<file path="config.mk">
export PLATFORM = ihp-sg13g2
export DESIGN_NAME = ifetch_stage
export DESIGN_NICKNAME = d
export VERILOG_FILES = /design/src/rtl/cpu_pkg.sv /design/src/rtl/ifetch_pc.sv /design/src/rtl/ifetch_stage.sv
export SDC_FILE = /design/constraint.sdc
export NUM_CORES = 1
export LEC_CHECK = 0
export BUFFER_PORTS_ARGS = -buffer_cell sg13g2_buf_4
export CAP_MARGIN = 0
export CORE_MARGIN = 20
export CORE_UTILIZATION = 35
export DETAILED_ROUTE_END_ITERATION = 8
export GPL_ROUTABILITY_DRIVEN = 0
export PLACE_DENSITY = 0.6
export SYNTH_ARGS = -nofsm -noshare
export SYNTH_HDL_FRONTEND = slang
export SYNTH_SLANG_ARGS = --single-unit
</file>
<file path="constraint.sdc">
create_clock -name clk -period 3.3 [get_ports clk]
set_clock_uncertainty 0.05 [all_clocks]
set_input_delay 0.33 -clock clk [delete_from_list [all_inputs] [get_ports clk]]
set_output_delay 0.33 -clock clk [all_outputs]
set_load 0.1 [all_outputs]
</file>
<file path="src/rtl/cpu_pkg.sv">
// Shared CPU definitions: instruction field widths, the halt opcode and the fetch FSM states.
// S_HALT exists only when IFETCH_HALT_EN is defined.
package cpu_pkg;

    localparam int unsigned INSTR_W = 16;
    localparam int unsigned OPC_W   = 4;
    localparam int unsigned FUNC_W  = 3;

    localparam logic [OPC_W-1:0] OPC_HALT = 4'b1111;

    typedef enum logic [1:0] {
        S_IDLE,
        S_REQ,
        S_HOLD
`ifdef IFETCH_HALT_EN
        , S_HALT
`endif
    } fetch_state_t;

    function automatic logic [OPC_W-1:0] opcode_of(input logic [INSTR_W-1:0] instr);
        return instr[INSTR_W-1 -: OPC_W];
    endfunction

    function automatic logic [FUNC_W-1:0] func_of(input logic [INSTR_W-1:0] instr);
        return instr[FUNC_W-1:0];
    endfunction

endpackage

</file>
<file path="src/rtl/ifetch_pc.sv">
// Program counter register with redirect / increment / hold selection.
// Redirect wins over increment; increment wraps modulo 2^PC_W.
module ifetch_pc #(
    parameter int unsigned      PC_W     = 16,
    parameter logic [PC_W-1:0]  RESET_PC = '0
) (
    input  logic            clk,
    input  logic            rst_n,
    input  logic            inc,
    input  logic            load,
    input  logic [PC_W-1:0] load_addr,
    output logic [PC_W-1:0] pc
);

    logic [PC_W-1:0] pc_next;

    always_comb begin
        pc_next = pc;
        if (load) begin
            pc_next = load_addr;
        end else if (inc) begin
            pc_next = pc + PC_W'(1);
        end
    end

    always_ff @(posedge clk or negedge rst_n) begin
        if (!rst_n) begin
            pc <= RESET_PC;
        end else begin
            pc <= pc_next;
        end
    end

endmodule

</file>
<file path="src/rtl/ifetch_stage.sv">
// Instruction fetch stage: request/hold FSM feeding a one-entry decode register.
// Optional halt support is enabled by defining IFETCH_HALT_EN.
module ifetch_stage
    import cpu_pkg::*;
#(
    parameter int unsigned      PC_W     = 16,
    parameter logic [PC_W-1:0]  RESET_PC = PC_W'(16'h0000)
) (
    input  logic               clk,
    input  logic               rst_n,
    output logic               imem_req,
    output logic [PC_W-1:0]    imem_addr,
    input  logic               imem_ack,
    input  logic [INSTR_W-1:0] imem_rdata,
    input  logic               br_taken,
    input  logic [PC_W-1:0]    br_target,
    input  logic               id_ready,
    output logic               id_valid,
    output logic [INSTR_W-1:0] id_instr,
    output logic [PC_W-1:0]    id_pc,
    output logic [OPC_W-1:0]   id_opcode,
    output logic [FUNC_W-1:0]  id_func,
    output logic               halted
);

    fetch_state_t    state, state_next;
    logic            bubble;
    logic [PC_W-1:0] pc;
    logic            fetch_done;

    // The cycle after a redirect sits in S_REQ with the request masked,
    // giving exactly one dead cycle before fetching at the new target.
    assign imem_req   = (state == S_REQ) && !bubble;
    assign imem_addr  = pc;
    assign fetch_done = imem_req && imem_ack && !br_taken;

    assign id_opcode = opcode_of(id_instr);
    assign id_func   = func_of(id_instr);

`ifdef IFETCH_HALT_EN
    assign halted = (state == S_HALT);
`else
    assign halted = 1'b0;
`endif

    ifetch_pc #(
        .PC_W     (PC_W),
        .RESET_PC (RESET_PC)
    ) u_pc (
        .clk       (clk),
        .rst_n     (rst_n),
        .inc       (fetch_done),
        .load      (br_taken),
        .load_addr (br_target),
        .pc        (pc)
    );

    always_comb begin
        state_next = state;
        case (state)
            S_IDLE: state_next = S_REQ;
            S_REQ: begin
                if (imem_ack && !bubble) begin
                    state_next = S_HOLD;
                end
            end
            S_HOLD: begin
                if (id_ready) begin
`ifdef IFETCH_HALT_EN
                    state_next = (id_opcode == OPC_HALT) ? S_HALT : S_REQ;
`else
                    state_next = S_REQ;
`endif
                end
            end
`ifdef IFETCH_HALT_EN
            S_HALT: state_next = S_HALT;
`endif
            default: state_next = S_IDLE;
        endcase
        if (br_taken) begin
            state_next = S_REQ;
        end
    end

    always_ff @(posedge clk or negedge rst_n) begin
        if (!rst_n) begin
            state  <= S_IDLE;
            bubble <= 1'b0;
        end else begin
            state  <= state_next;
            bubble <= br_taken;
        end
    end

    always_ff @(posedge clk or negedge rst_n) begin
        if (!rst_n) begin
            id_valid <= 1'b0;
            id_instr <= '0;
            id_pc    <= '0;
        end else if (br_taken) begin
            id_valid <= 1'b0;
        end else if (fetch_done) begin
            id_instr <= imem_rdata;
            id_pc    <= pc;
            id_valid <= 1'b1;
        end else if ((state == S_HOLD) && id_ready) begin
            id_valid <= 1'b0;
        end
    end

endmodule

</file>
# == Word level (Yosys, flattened, before mapping) ==
# Cells that the tools add are included.
# classes
n_addsub,1
n_eq_ne,4
muxes,9
bitwise,1
n_reduce_logical,12
# ops
op,n
2-to-1 mux 16 bit,2
"adder 16 x 1 -> 16 bit, second input constant",1
2-to-1 mux 2 bit,3
one-hot mux 2 bit (3 select lines),1
logical AND 1 bit,5
AND reduction 2 bit,2
2-to-1 mux 1 bit,3
"inequality test 3 x 2 -> 1 bit, second input constant",1
"inequality test 3 bit, second input constant",1
nonzero test 3 bit,1
"== test 2 x 1 -> 1 bit, second input constant",1
"== test 2 bit, second input constant",1
logical NOT 1 bit,2
logical NOT 2 bit,1
nonzero test 2 bit,1
NOT 1 bit,1
# totals
regBits,52
input_bits,37
output_inout_bits,58
word_cells,33

# == Depth between registers and ports, before layout ==
# Gate-level depths: netlist (run 1).
# logic_depth
ltp_word,6
mapped_depth,6
depth_no_buf,4

# == Cells and area by module ==
# From an unflattened synthesis (run 1), not the netlist that was laid out.
# unflattened
hier_cells,191
area_unflattened_um2,4311.0
# modules_own_cells
mod,n_inst,cells_per_inst,area_each_um2,seq_area_each_um2
ifetch_stage,1,96,2730.6,1763.6
ifetch_pc,1,95,1580.3,783.8

# == Worst setup path before layout (run 1) ==
# No wires, ideal clock.
# synth_path
path_type,register -> register
startpoint,reg u_pc.pc[0]
endpoint,reg u_pc.pc[13]
setup_ps,119
arrival_ps,1355
required_ps,3131
slack_ps,1776
path_stages_with_launch,7
path_buffers,2
synth_period_minus_slack_ps,1524
path_cell_list,dfrbpq_1 -> nand4_1 -> or4_1 -> buf_4 -> buf_16 -> or4_1 -> nand3_1
# synth_between
elab_chain_len,3
# synth_lines
item,line_no,text
from (decl),ifetch_pc.sv:12,output logic [PC_W-1:0] pc
from (signal assigned),ifetch_pc.sv:30,pc <= pc_next;
adder 16 x 1 -> 16 bit,ifetch_pc.sv:22,pc_next = pc + PC_W'(1);
2-to-1 mux 16 bit,ifetch_pc.sv:21,end else if (inc) begin
2-to-1 mux 16 bit,ifetch_pc.sv:19,if (load) begin
# No other way between the ends. The select of a mux whose other input is x is not followed.
# A chain may end at the register's enable or synchronous reset.

# == Worst setup path in the final report (run 1) ==
# layout_path
startpoint,reg state[0]
endpoint,reg id_instr[9]
# layout_between
elab_chain_len,5
# layout_lines
item,line_no,text
from (decl),ifetch_stage.sv:26,"fetch_state_t state, state_next;"
from (signal assigned),ifetch_stage.sv:91,state <= state_next;
== test 2 x 1 -> 1 bit,ifetch_stage.sv:33,assign imem_req = (state == S_REQ) && !bubble;
logical AND 1 bit,ifetch_stage.sv:33,
logical AND 1 bit (2 in a row),ifetch_stage.sv:35,assign fetch_done = imem_req && imem_ack && !br_taken;
AND reduction 2 bit (no line),--,
to (signal assigned),ifetch_stage.sv:104,id_instr <= imem_rdata;
to (decl),ifetch_stage.sv:19,"output logic [INSTR_W-1:0] id_instr,"
# No other way between the ends.

==> flow_metrics.py, run 1 <==
metrics = {
    "timing": {
        "tightest_slew_ps": 259,
        "max_clock_freq_mhz": 642,
        "timing_max_transition_violations_final": 0,
        "final_period_minus_worst_setup_slack_ps": 1560,
        "grt_setup_unrepaired": "false",
        "totalNegativeSetupSlack_ps": 0,
        "min_period_over_period": 0.472,
        "setup_viol": 0,
        "timing.hold.ws_ps": 156,
        "slew-limit-headroom": 0.897,
        "pins_over_their_fanout_limit": 0,
        "finalHoldViolations": 0,
    },
    "global_routing": {
        "total_global_routing_track_utilization": 0.0560,
        "number_of_global_route_vias_before_repair": 2004,
        "grt_first_pass_wirelength_um": 14300,
        "largest_net_degree_at_the_start_of_global_routing": 9,
        "grt_antenna_before_repair": 0,
        "gr-total-overflow": 0,
    },
    "hold_path": {
        "hold_path_depth": 1,
        "whs_endpoint": "bubble",
        "hold_crit_path_type": "input port to flop",
        "hold_path.startpoint": "br_taken",
    },
    "placement": {
        "detailed_place.area_um2": 5660,
        "place.port_buffers": 93,
        "detailed_place_hpwl_um": 7460,
    },
    "synthesis": {
        "ys.flop_type": "sg13g2_dfrbpq_1",
        "synth.ff_latch_count": 52,
        "synth_nets": 246,
        "netlist_cell_types": 30,
        "yosysTopAreaCell": "sg13g2_dfrbpq_1",
        "netlist_area_um2": 4380,
        "netlist_top_cells_count": "52 x sg13g2_dfrbpq_1, 31 x sg13g2_mux2_1, 19 x sg13g2_nand2_1",
        "syn-mean-instance-area_um2": 21.0,
        "synth.yosys.seq_area_share": 0.582,
        "yosysMostFrequentCell": "sg13g2_dfrbpq_1",
        "ys_top_cells_by_area": "sg13g2_dfrbpq_1 58%, sg13g2_mux2_1 13%, sg13g2_o21ai_1 3.7%",
        "synthesis.yosys.warnings": 1,
        "post_synth_inst_count": 209,
        "synth_top_cell_area_share": 0.582,
    },
    "cts": {
        "clock_sink_count": 52,
        "worst_setup_hold_path_clk_slew_ps": 50,
        "clk-insertion-delay-late_ps": 230,
        "cts_buffer_depth": 2,
        "cts_h_tree_lvls": 3,
        "cts_made_buffers": 9,
        "post_cts_resize_count": 0,
        "cts-hold-fix-buffers": 0,
        "number_of_setup_buffers_added_after_cts": 0,
        "cts_tree": "done",
        "cts.root.buffer_cell": "sg13g2_buf_4",
    },
    "power_and_ir_drop": {
        "vdd_drop_max_uv": 2130,
        "powerDensity_nw_per_um2": 359,
        "power_leakage_uw": 0.417,
    },
    "final_layout": {
        "drive_above_1_share": 0.335,
        "post-route-cell-area_um2": 5820,
        "flow.area_growth_from_synthesis_pct": 32.8,
        "layout.nets": 351,
        "antennaDiodeCount": 0,
    },
    "drt": {
        "wl_um": 9130,
        "drt_iter0_markers": 73,
        "drt_pre_antenna_iters": 3,
        "number_of_drc_violations_after_detailed_routing": 0,
        "routed_antenna_nets": 0,
        "via_count": 1793,
        "routed_wire_length_per_instance_um": 28.9,
        "vias_per_cell": 5.67,
    },
    "floorplan": {
        "initial_core_util": 0.372,
        "placementRows": 28,
        "floorplan.io_pins": 95,
        "fp.dieH_um": 152,
        "die_w_um": 152,
        "n_tap_cell": 0,
        "core-area_um2": 11800,
        "floorplan.die_area_um2": 23100,
    },
    "worst_setup_path": {
        "worst_r2r_startpoint": "state[0]",
        "cp_data_required_time_ps": 3370,
        "worst_r2r_path_cells": 6,
        "critical_path_cell_by_cell": "nor2b_1 -> nand2_2 -> nor2_2 -> buf_1 -> buf_1 -> mux2_1",
        "worstSetupEndpointType": "flop",
        "cp_max_fo": 8,
        "peak_per_stage_delay_on_the_critical_path_ps": 260,
        "setup.worst_path.class": "flop to flop",
        "cp.arrival_ps": 1620,
        "critical_path.startpoint_type": "flop",
        "most_frequent_cell_on_critical_path": "sg13g2_buf_1",
        "highest_delay_cell_along_the_critical_path": "sg13g2_buf_1",
        "regToRegEndpoint": "id_instr[9]",
        "r2r_slack_ps": 1740,
    },
    "status": {
        "result_of_the_run": "completed",
    },
    "flow_run": {
        "cap_viol_max_count": 0,
    },
}
==> flip-flops by register name, indices dropped and copies added (netlist names) <==
| name | cells |
|---|---|
| bubble | 1 |
| id_instr | 16 |
| id_pc | 16 |
| id_valid | 1 |
| state | 2 |
| u_pc.pc | 16 |
==> power by group <==
group / total, uW / internal [uW] / switching [uW]
sequential: 1060 / 995 / 59.8
clock: 239 / 104 / 134
combinational: 792 / 224 / 568
total: 2090 / 1320 / 761
==> cells in the final DEF, fill, tap and decap left out, types with 2 or more instances in the layout <==
| cell type | n |
|---|---|
| sg13g2_nand2_1 | 19 |
| sg13g2_nor3_1 | 2 |
| sg13g2_nor2b_1 | 11 |
| sg13g2_mux2_1 | 31 |
| sg13g2_or4_1 | 11 |
| sg13g2_buf_4 | 102 |
| sg13g2_xnor2_1 | 4 |
| sg13g2_inv_1 | 8 |
| sg13g2_a21oi_1 | 3 |
| sg13g2_nand4_1 | 6 |
| sg13g2_nor2_1 | 2 |
| sg13g2_xor2_1 | 2 |
| sg13g2_buf_1 | 19 |
| sg13g2_nand2b_1 | 3 |
| sg13g2_dfrbpq_1 | 52 |
| sg13g2_o21ai_1 | 18 |
| sg13g2_nand3_1 | 13 |
==> how the worst max path moves through the flow <==
stage | from | endpoint | slack (ps) | cells past startpoint
floorplan | u_pc.pc[0] | u_pc.pc[13] | 1780 | 6
global placement | imem_ack | id_instr[6] | 1600 | 7
detailed placement | imem_ack | id_instr[11] | 1550 | 7
CTS | state[0] | id_instr[11] | 1740 | 6
global route | state[0] | id_instr[8] | 1610 | 6
finish | state[0] | id_instr[9] | 1740 | 6
==> routing by layer <==
| metal | GRT usage | up-vias | routed length [um] |
|---|---|---|---|
| Metal5 | 0 | - | 0 |
| Metal1 | - | 982 | - |
| Metal4 | 0 | 0 | 13 |
| Metal3 | 0.100 | 4 | 4530 |
| Metal2 | 0.126 | 807 | 4580 |
==> layout make-up <==
cell class	count	area [um^2]
clock buffers	9	131
clock inverters	4	21.8
fillers	663	5970
inverters	4	21.8
multi-input cells	134	1600
flip-flops and latches	52	2550
tie cells	1	7.26
repair buffers	112	1490
==> metrics by stage <==
| stage | total power, uW | std cells | util | setup WS, ps |
|---|---|---|---|---|
| after CTS | 2110 | 316 | 0.493 | 1740 |
| after global placement | 1870 | 303 | 0.480 | 1600 |
| final | 2090 | 316 | 0.493 | 1740 |
| after global routing | 2160 | 316 | 0.493 | 1610 |
| after detailed placement | 1870 | 303 | 0.480 | 1550 |
| after floorplan | 1630 | 209 | - | 1780 |
==> cells by family (layout without fill, tap and decap cells) <==
family / Yosys count / in the layout / synth area share
mux: 32 / 32 / 0.133
xor+xnor: 6 / 6 / 0.0199
buf+inv: 22 / 129 / 0.0518
flops: 52 / 52 / 0.582
simple gates: 74 / 74 / 0.166
compound gates: 22 / 22 / 0.0464
other cells: 1 / 1 / 0.00166
==> worst max-delay path, delay by kind of cell (launching register included) <==
family,cells,cell delay (ps)
DFF,1,220
buffers and inverters,2,500
muxes,1,210
and+or+nand+nor,3,450
Power figures use the tool's default switching activity.
==> inputs of run 2 (changes only) <==
Clock period 3.3 ns to 1.45 ns, I/O delays scaled along.
==> run 2 against run 1 <==
Against the previous run: via count rose by 3.3%; sequential share of layout area fell by 0.59 points; hold slack got worse by 140 ps; fmax rose by 16%; cell area rose by 1.7%; die area did not move; flip-flop and latch count did not move; highest routed layer unchanged; core utilization rose by 0.82 points.
==> flow_metrics.py, run 2 (same netlist as run 1, synthesis figures left out) <==
metrics = {
    "floorplan": {
        "n_tap_cell": 0,
        "placementRows": 28,
        "floorplan.io_pins": 95,
        "die_w_um": 152,
        "initial_core_util": 0.372,
        "floorplan.die_area_um2": 23100,
        "core-area_um2": 11800,
        "fp.dieH_um": 152,
    },
    "drt": {
        "vias_per_cell": 5.67,
        "drt_pre_antenna_iters": 4,
        "via_count": 1853,
        "routed_antenna_nets": 0,
        "drt_iter0_markers": 96,
        "wl_um": 9320,
        "route.metal3.wl_um": 4410,
        "top_metal_layer_carrying_routed_signals": "Metal4",
        "routed_wire_length_per_instance_um": 28.5,
        "wirelength_metal2_um": 4820,
        "number_of_drc_violations_after_detailed_routing": 0,
        "metal4RoutedLength_um": 90,
    },
    "timing": {
        "final_period_minus_worst_setup_slack_ps": 1350,
        "max_clock_freq_mhz": 742,
        "timing_max_transition_violations_final": 0,
        "grt_setup_unrepaired": "false",
        "min_period_over_period": 0.929,
        "totalNegativeSetupSlack_ps": 0,
        "pins_over_their_fanout_limit": 0,
        "timing.hold.ws_ps": 19.5,
        "tightest_slew_ps": 221,
        "finalHoldViolations": 0,
        "setup_viol": 0,
        "slew-limit-headroom": 0.912,
    },
    "global_routing": {
        "number_of_global_route_vias_before_repair": 1982,
        "total_global_routing_track_utilization": 0.0565,
        "largest_net_degree_at_the_start_of_global_routing": 9,
        "gr-total-overflow": 0,
        "grt_first_pass_wirelength_um": 14200,
        "grt_antenna_before_repair": 0,
    },
    "cts": {
        "cts_buffer_depth": 2,
        "number_of_setup_buffers_added_after_cts": 0,
        "cts-hold-fix-buffers": 0,
        "clk-insertion-delay-late_ps": 230,
        "cts.root.buffer_cell": "sg13g2_buf_4",
        "clock_sink_count": 52,
        "cts_made_buffers": 9,
        "worst_setup_hold_path_clk_slew_ps": 50,
        "cts_h_tree_lvls": 3,
        "post_cts_resize_count": 0,
        "cts_tree": "done",
    },
    "final_layout": {
        "layout.nets": 359,
        "final.fill_count": 677,
        "reg_top3": "id_instr (16), id_pc (16), u_pc.pc (16)",
        "layout.cells.most_common": "sg13g2_buf_4",
        "flow.area_growth_from_synthesis_pct": 35.0,
        "drive_above_1_share": 0.352,
        "antennaDiodeCount": 0,
        "most_frequent_cells_in_the_layout": "102 x sg13g2_buf_4, 48 x sg13g2_dfrbpq_1, 31 x sg13g2_mux2_1",
        "final_core_utilization": 0.502,
    },
    "worst_setup_path": {
        "peak_per_stage_delay_on_the_critical_path_ps": 340,
        "critical_path.startpoint_type": "flop",
        "cp.arrival_ps": 1420,
        "worst_r2r_startpoint": "u_pc.pc[0]",
        "critical_path_cell_by_cell": "nand4_1 -> or4_1 -> buf_2 -> or4_1 -> nand3_1",
        "highest_delay_cell_along_the_critical_path": "sg13g2_or4_1",
        "crit_buf_inv": 1,
        "cp_max_fo": 8,
        "timing.critical_path.max_delay_family": "simple AND/OR/NAND/NOR gates",
        "cp_data_required_time_ps": 1520,
        "setup.worst_path.class": "flop to flop",
        "most_frequent_cell_on_critical_path": "sg13g2_or4_1",
        "critPathLaunch": "u_pc.pc[0]",
        "worstSetupEndpointType": "flop",
    },
    "power_and_ir_drop": {
        "power_leakage_uw": 0.409,
        "powerDensity_nw_per_um2": 811,
        "vdd_drop_max_uv": 14500,
        "power.share.sequential": 0.499,
        "power_frac_clock": 0.121,
        "post-layout-total-power_uw": 4790,
        "power.share.combinational": 0.380,
        "p_switching_uw": 1750,
        "p_int_uw": 3040,
        "power_switching_share": 0.365,
    },
    "status": {
        "result_of_the_run": "completed",
    },
    "placement": {
        "place.port_buffers": 93,
        "detailed_place_hpwl_um": 7670,
    },
    "hold_path": {
        "hold_path.startpoint": "br_target[2]",
        "hold_crit_path_type": "input port to flop",
    },
    "flow_run": {
        "cap_viol_max_count": 0,
    },
}
[run 2: cell types whose count changed in the layout (fill, tap and decap cells not counted), sizes merged]
cell  delta
buf     +11
[run 2: worst paths after layout]
path | to | slack [ps] | cells past startpoint
min in group asynchronous | id_valid | 70 | 1
worst max-delay path | u_pc.pc[12] | 100 | 5
max in group asynchronous | id_instr[13] | 820 | 3
worst max register to register | u_pc.pc[12] | 100 | 5
worst min-delay path | u_pc.pc[2] | 20 | 3
worst min register to register | id_pc[10] | 270 | 1
[run 2: worst register-to-register path, delay by kind of cell (launching register included)]
family / cells / stage delay (ps)
AND/OR/NAND/NOR: 4 / 800
flip-flops: 1 / 230
buffers and inverters: 1 / 150
[run 2: power by group through the flow]
| stage | clock network, uW | registers [uW] | logic, uW |
|---|---|---|---|
| 6_report | 581 | 2390 | 1820 |
| 3_5_place_dp | 0 | 2420 | 1840 |
| 3_3_place_gp | 0 | 2420 | 1840 |
| 5_1_grt | 648 | 2420 | 1890 |
| 2_1_floorplan | 0 | 3310 | 401 |
| 4_1_cts | 596 | 2400 | 1840 |
[run 2: cell type report]
type / instances / area, um^2 / share of cell area
Inverter: 4 / 21.8 / 0.00368
Sequential cell: 52 / 2550 / 0.432
Clock buffer: 12 / 152 / 0.0258
Tie cell: 1 / 7.26 / 0.00123
Timing Repair Buffer: 120 / 1550 / 0.263
Multi-Input combinational cell: 134 / 1600 / 0.270
Clock inverter: 4 / 21.8 / 0.00368
[run 2: through the flow]
step / std cells / instance area, um^2 / setup WS [ps]
floorplan: 209 / 4390 / 52.5
global placement: 311 / 5740 / 162
detailed placement: 311 / 5740 / 122
CTS: 327 / 5910 / 101
global route: 327 / 5910 / 46.0
finish: 327 / 5910 / 102
[run 2: per-layer routing]
metal,up-vias,global-route usage
Metal1,1005,-
Metal2,836,0.136
Metal3,12,0.0935
Metal4,0,0.00138
Metal5,-,0
==> inputs of run 3 (changes only) <==
--- a/config.mk
+++ b/config.mk
@@ -9,7 +9,6 @@
 export CAP_MARGIN = 0
-export CORE_MARGIN = 20
-export CORE_UTILIZATION = 35
+export CORE_UTILIZATION = 45
 export DETAILED_ROUTE_END_ITERATION = 8
 export GPL_ROUTABILITY_DRIVEN = 0
-export PLACE_DENSITY = 0.6
+export PLACE_DENSITY = 0.74
 export SYNTH_ARGS = -nofsm -noshare
--- a/constraint.sdc
+++ b/constraint.sdc
@@ -4,2 +4,2 @@
 set_output_delay 0.145 -clock clk [all_outputs]
-set_load 0.1 [all_outputs]
+set_load 0.005 [all_outputs]
==> run 3 against run 2 <==
Against the previous run: clock-buffer cell count down 3; fmax up 5.6%; setup slack better by 72 ps; sequential power about the same; critical path depth unchanged; hold slack better by 2.6 ps; first-iteration DRC count up 23%; sequential share of layout area down 0.65 points; largest cell class unchanged.
==> flow_metrics.py, run 3 (same netlist as run 1, synthesis figures left out) <==
metrics = {
    "status": {
        "result_of_the_run": "completed",
    },
    "cts": {
        "clk-insertion-delay-late_ps": 230,
        "cts_buffer_depth": 2,
        "worst_setup_hold_path_clk_slew_ps": 50,
        "cts_tree": "done",
        "cts.root.buffer_cell": "sg13g2_buf_4",
        "post_cts_resize_count": 0,
        "clock_sink_count": 52,
        "cts_made_buffers": 9,
        "cts_h_tree_lvls": 3,
    },
    "timing": {
        "timing_max_transition_violations_final": 0,
        "totalNegativeSetupSlack_ps": 0,
        "slew-limit-headroom": 0.910,
        "grt_setup_unrepaired": "false",
        "final_period_minus_worst_setup_slack_ps": 1280,
        "max_clock_freq_mhz": 784,
        "final_critical_path_setup_slack_ps": 174,
        "setup_viol": 0,
        "tightest_slew_ps": 226,
        "min_period_over_period": 0.880,
        "finalHoldViolations": 0,
        "pins_over_their_fanout_limit": 0,
    },
    "power_and_ir_drop": {
        "p_int_uw": 3000,
        "power.share.combinational": 0.195,
        "powerDensity_nw_per_um2": 611,
        "power.share.sequential": 0.654,
        "power_frac_clock": 0.151,
        "vdd_drop_max_uv": 4060,
        "p_switching_uw": 652,
        "power_switching_share": 0.179,
        "power_leakage_uw": 0.250,
    },
    "hold_path": {
        "hold_crit_path_type": "input port to flop",
    },
    "placement": {
        "place_worst_setup_slack_ps": 186,
        "detailed_place_hpwl_um": 7030,
        "place.port_buffers": 93,
    },
    "worst_setup_path": {
        "cp_data_required_time_ps": 1520,
        "critical_path.startpoint_type": "flop",
        "peak_per_stage_delay_on_the_critical_path_ps": 300,
        "most_frequent_cell_on_critical_path": "sg13g2_or4_1",
        "timing.critical_path.max_delay_family": "simple AND/OR/NAND/NOR gates",
        "cp_max_fo": 8,
        "highest_delay_cell_along_the_critical_path": "sg13g2_or4_1",
        "setup.worst_path.class": "flop to flop",
        "critical_path_cell_by_cell": "nand4_1 -> or4_1 -> buf_4 -> or4_1 -> nand3_1",
        "cp.arrival_ps": 1340,
        "crit_buf_inv": 1,
        "worstSetupEndpointType": "flop",
    },
    "global_routing": {
        "largest_net_degree_at_the_start_of_global_routing": 9,
        "grt_antenna_before_repair": 0,
        "gr-total-overflow": 0,
        "number_of_global_route_vias_before_repair": 2053,
        "grt_first_pass_wirelength_um": 13700,
        "total_global_routing_track_utilization": 0.0697,
    },
    "final_layout": {
        "layout.cells.most_common": "sg13g2_buf_4",
        "drive_above_1_share": 0.352,
        "layout.nets": 359,
        "most_frequent_cells_in_the_layout": "103 x sg13g2_buf_4, 52 x sg13g2_dfrbpq_1, 31 x sg13g2_mux2_1",
        "antennaDiodeCount": 0,
        "flow.area_growth_from_synthesis_pct": 36.6,
        "reg_top3": "id_instr (16), id_pc (16), u_pc.pc (16)",
    },
    "drt": {
        "route.metal3.wl_um": 4120,
        "drt_pre_antenna_iters": 4,
        "wl_um": 8740,
        "wirelength_metal2_um": 4430,
        "top_metal_layer_carrying_routed_signals": "Metal4",
        "number_of_drc_violations_after_detailed_routing": 0,
        "metal4RoutedLength_um": 184,
        "routed_antenna_nets": 0,
        "via_count": 1848,
        "routed_wire_length_per_instance_um": 27.0,
        "drt_iter0_markers": 118,
        "vias_per_cell": 5.70,
    },
    "floorplan": {
        "placementRows": 25,
        "fp.dieH_um": 134,
        "n_tap_cell": 0,
        "die_w_um": 134,
        "floorplan.io_pins": 95,
        "core-area_um2": 9250,
        "initial_core_util": 0.473,
        "floorplan.die_area_um2": 17900,
    },
    "flow_run": {
        "cap_viol_max_count": 0,
    },
}
[run 3: what timing repair did]
action	in CTS	in global routing
endpoints found under the setup margin	0	0
hold buffers	0	2
setup buffers	0	0
endpoints found under the hold margin	0	2
[run 3: through the flow]
stage	instances	util	cell area [um^2]	hold slack, ps	total power, uW
global route	324	0.647	5980	3.58	3820
CTS	322	0.643	5950	11.2	3700
global placement	309	0.627	5800	261	3130
detailed placement	309	0.627	5800	262	3140
floorplan	209	-	4380	127	2620
finish	324	0.647	5980	22.0	3650
[run 3: final timing paths]
| kind | from | endpoint | slack, ps | depth (start not counted) |
|---|---|---|---|---|
| setup / recovery | u_pc.pc[0] | u_pc.pc[14] | 170 | 5 |
| hold / removal | br_target[2] | u_pc.pc[2] | 20 | 3 |
| setup reg to reg | u_pc.pc[0] | u_pc.pc[14] | 170 | 5 |
| hold reg to reg | id_instr[7] | id_instr[7] | 270 | 1 |
| max in group asynchronous | rst_n | id_pc[4] | 830 | 3 |
| min in group asynchronous | rst_n | id_pc[0] | 70 | 1 |
[run 3: power by group through the flow]
stage	clock (uW)	combinational, uW	sequential, uW
after global placement	0	716	2410
final	552	713	2390
after floorplan	0	227	2390
after detailed placement	0	723	2420
after CTS	573	728	2400
after global routing	631	774	2420
[run 3: per-layer routing]
metal / global-route usage / up-vias
Metal5: 0 / -
Metal3: 0.116 / 36
Metal1: - / 1003
Metal4: 0.00105 / 0
Metal2: 0.167 / 809
[run 3: layout make-up]
class | instances | area (um^2)
Multi-Input combinational cell | 134 | 1600
Fill cell | 462 | 3270
Clock buffer | 9 | 131
Inverter | 4 | 21.8
Clock inverter | 4 | 21.8
Tie cell | 1 | 7.26
Timing Repair Buffer | 120 | 1660
Sequential cell | 52 | 2550
[run 3: worst min-delay path, cell delays in order]
cell,delay [ps]
sg13g2_buf_4,60
sg13g2_nand2_1,30
sg13g2_o21ai_1,40
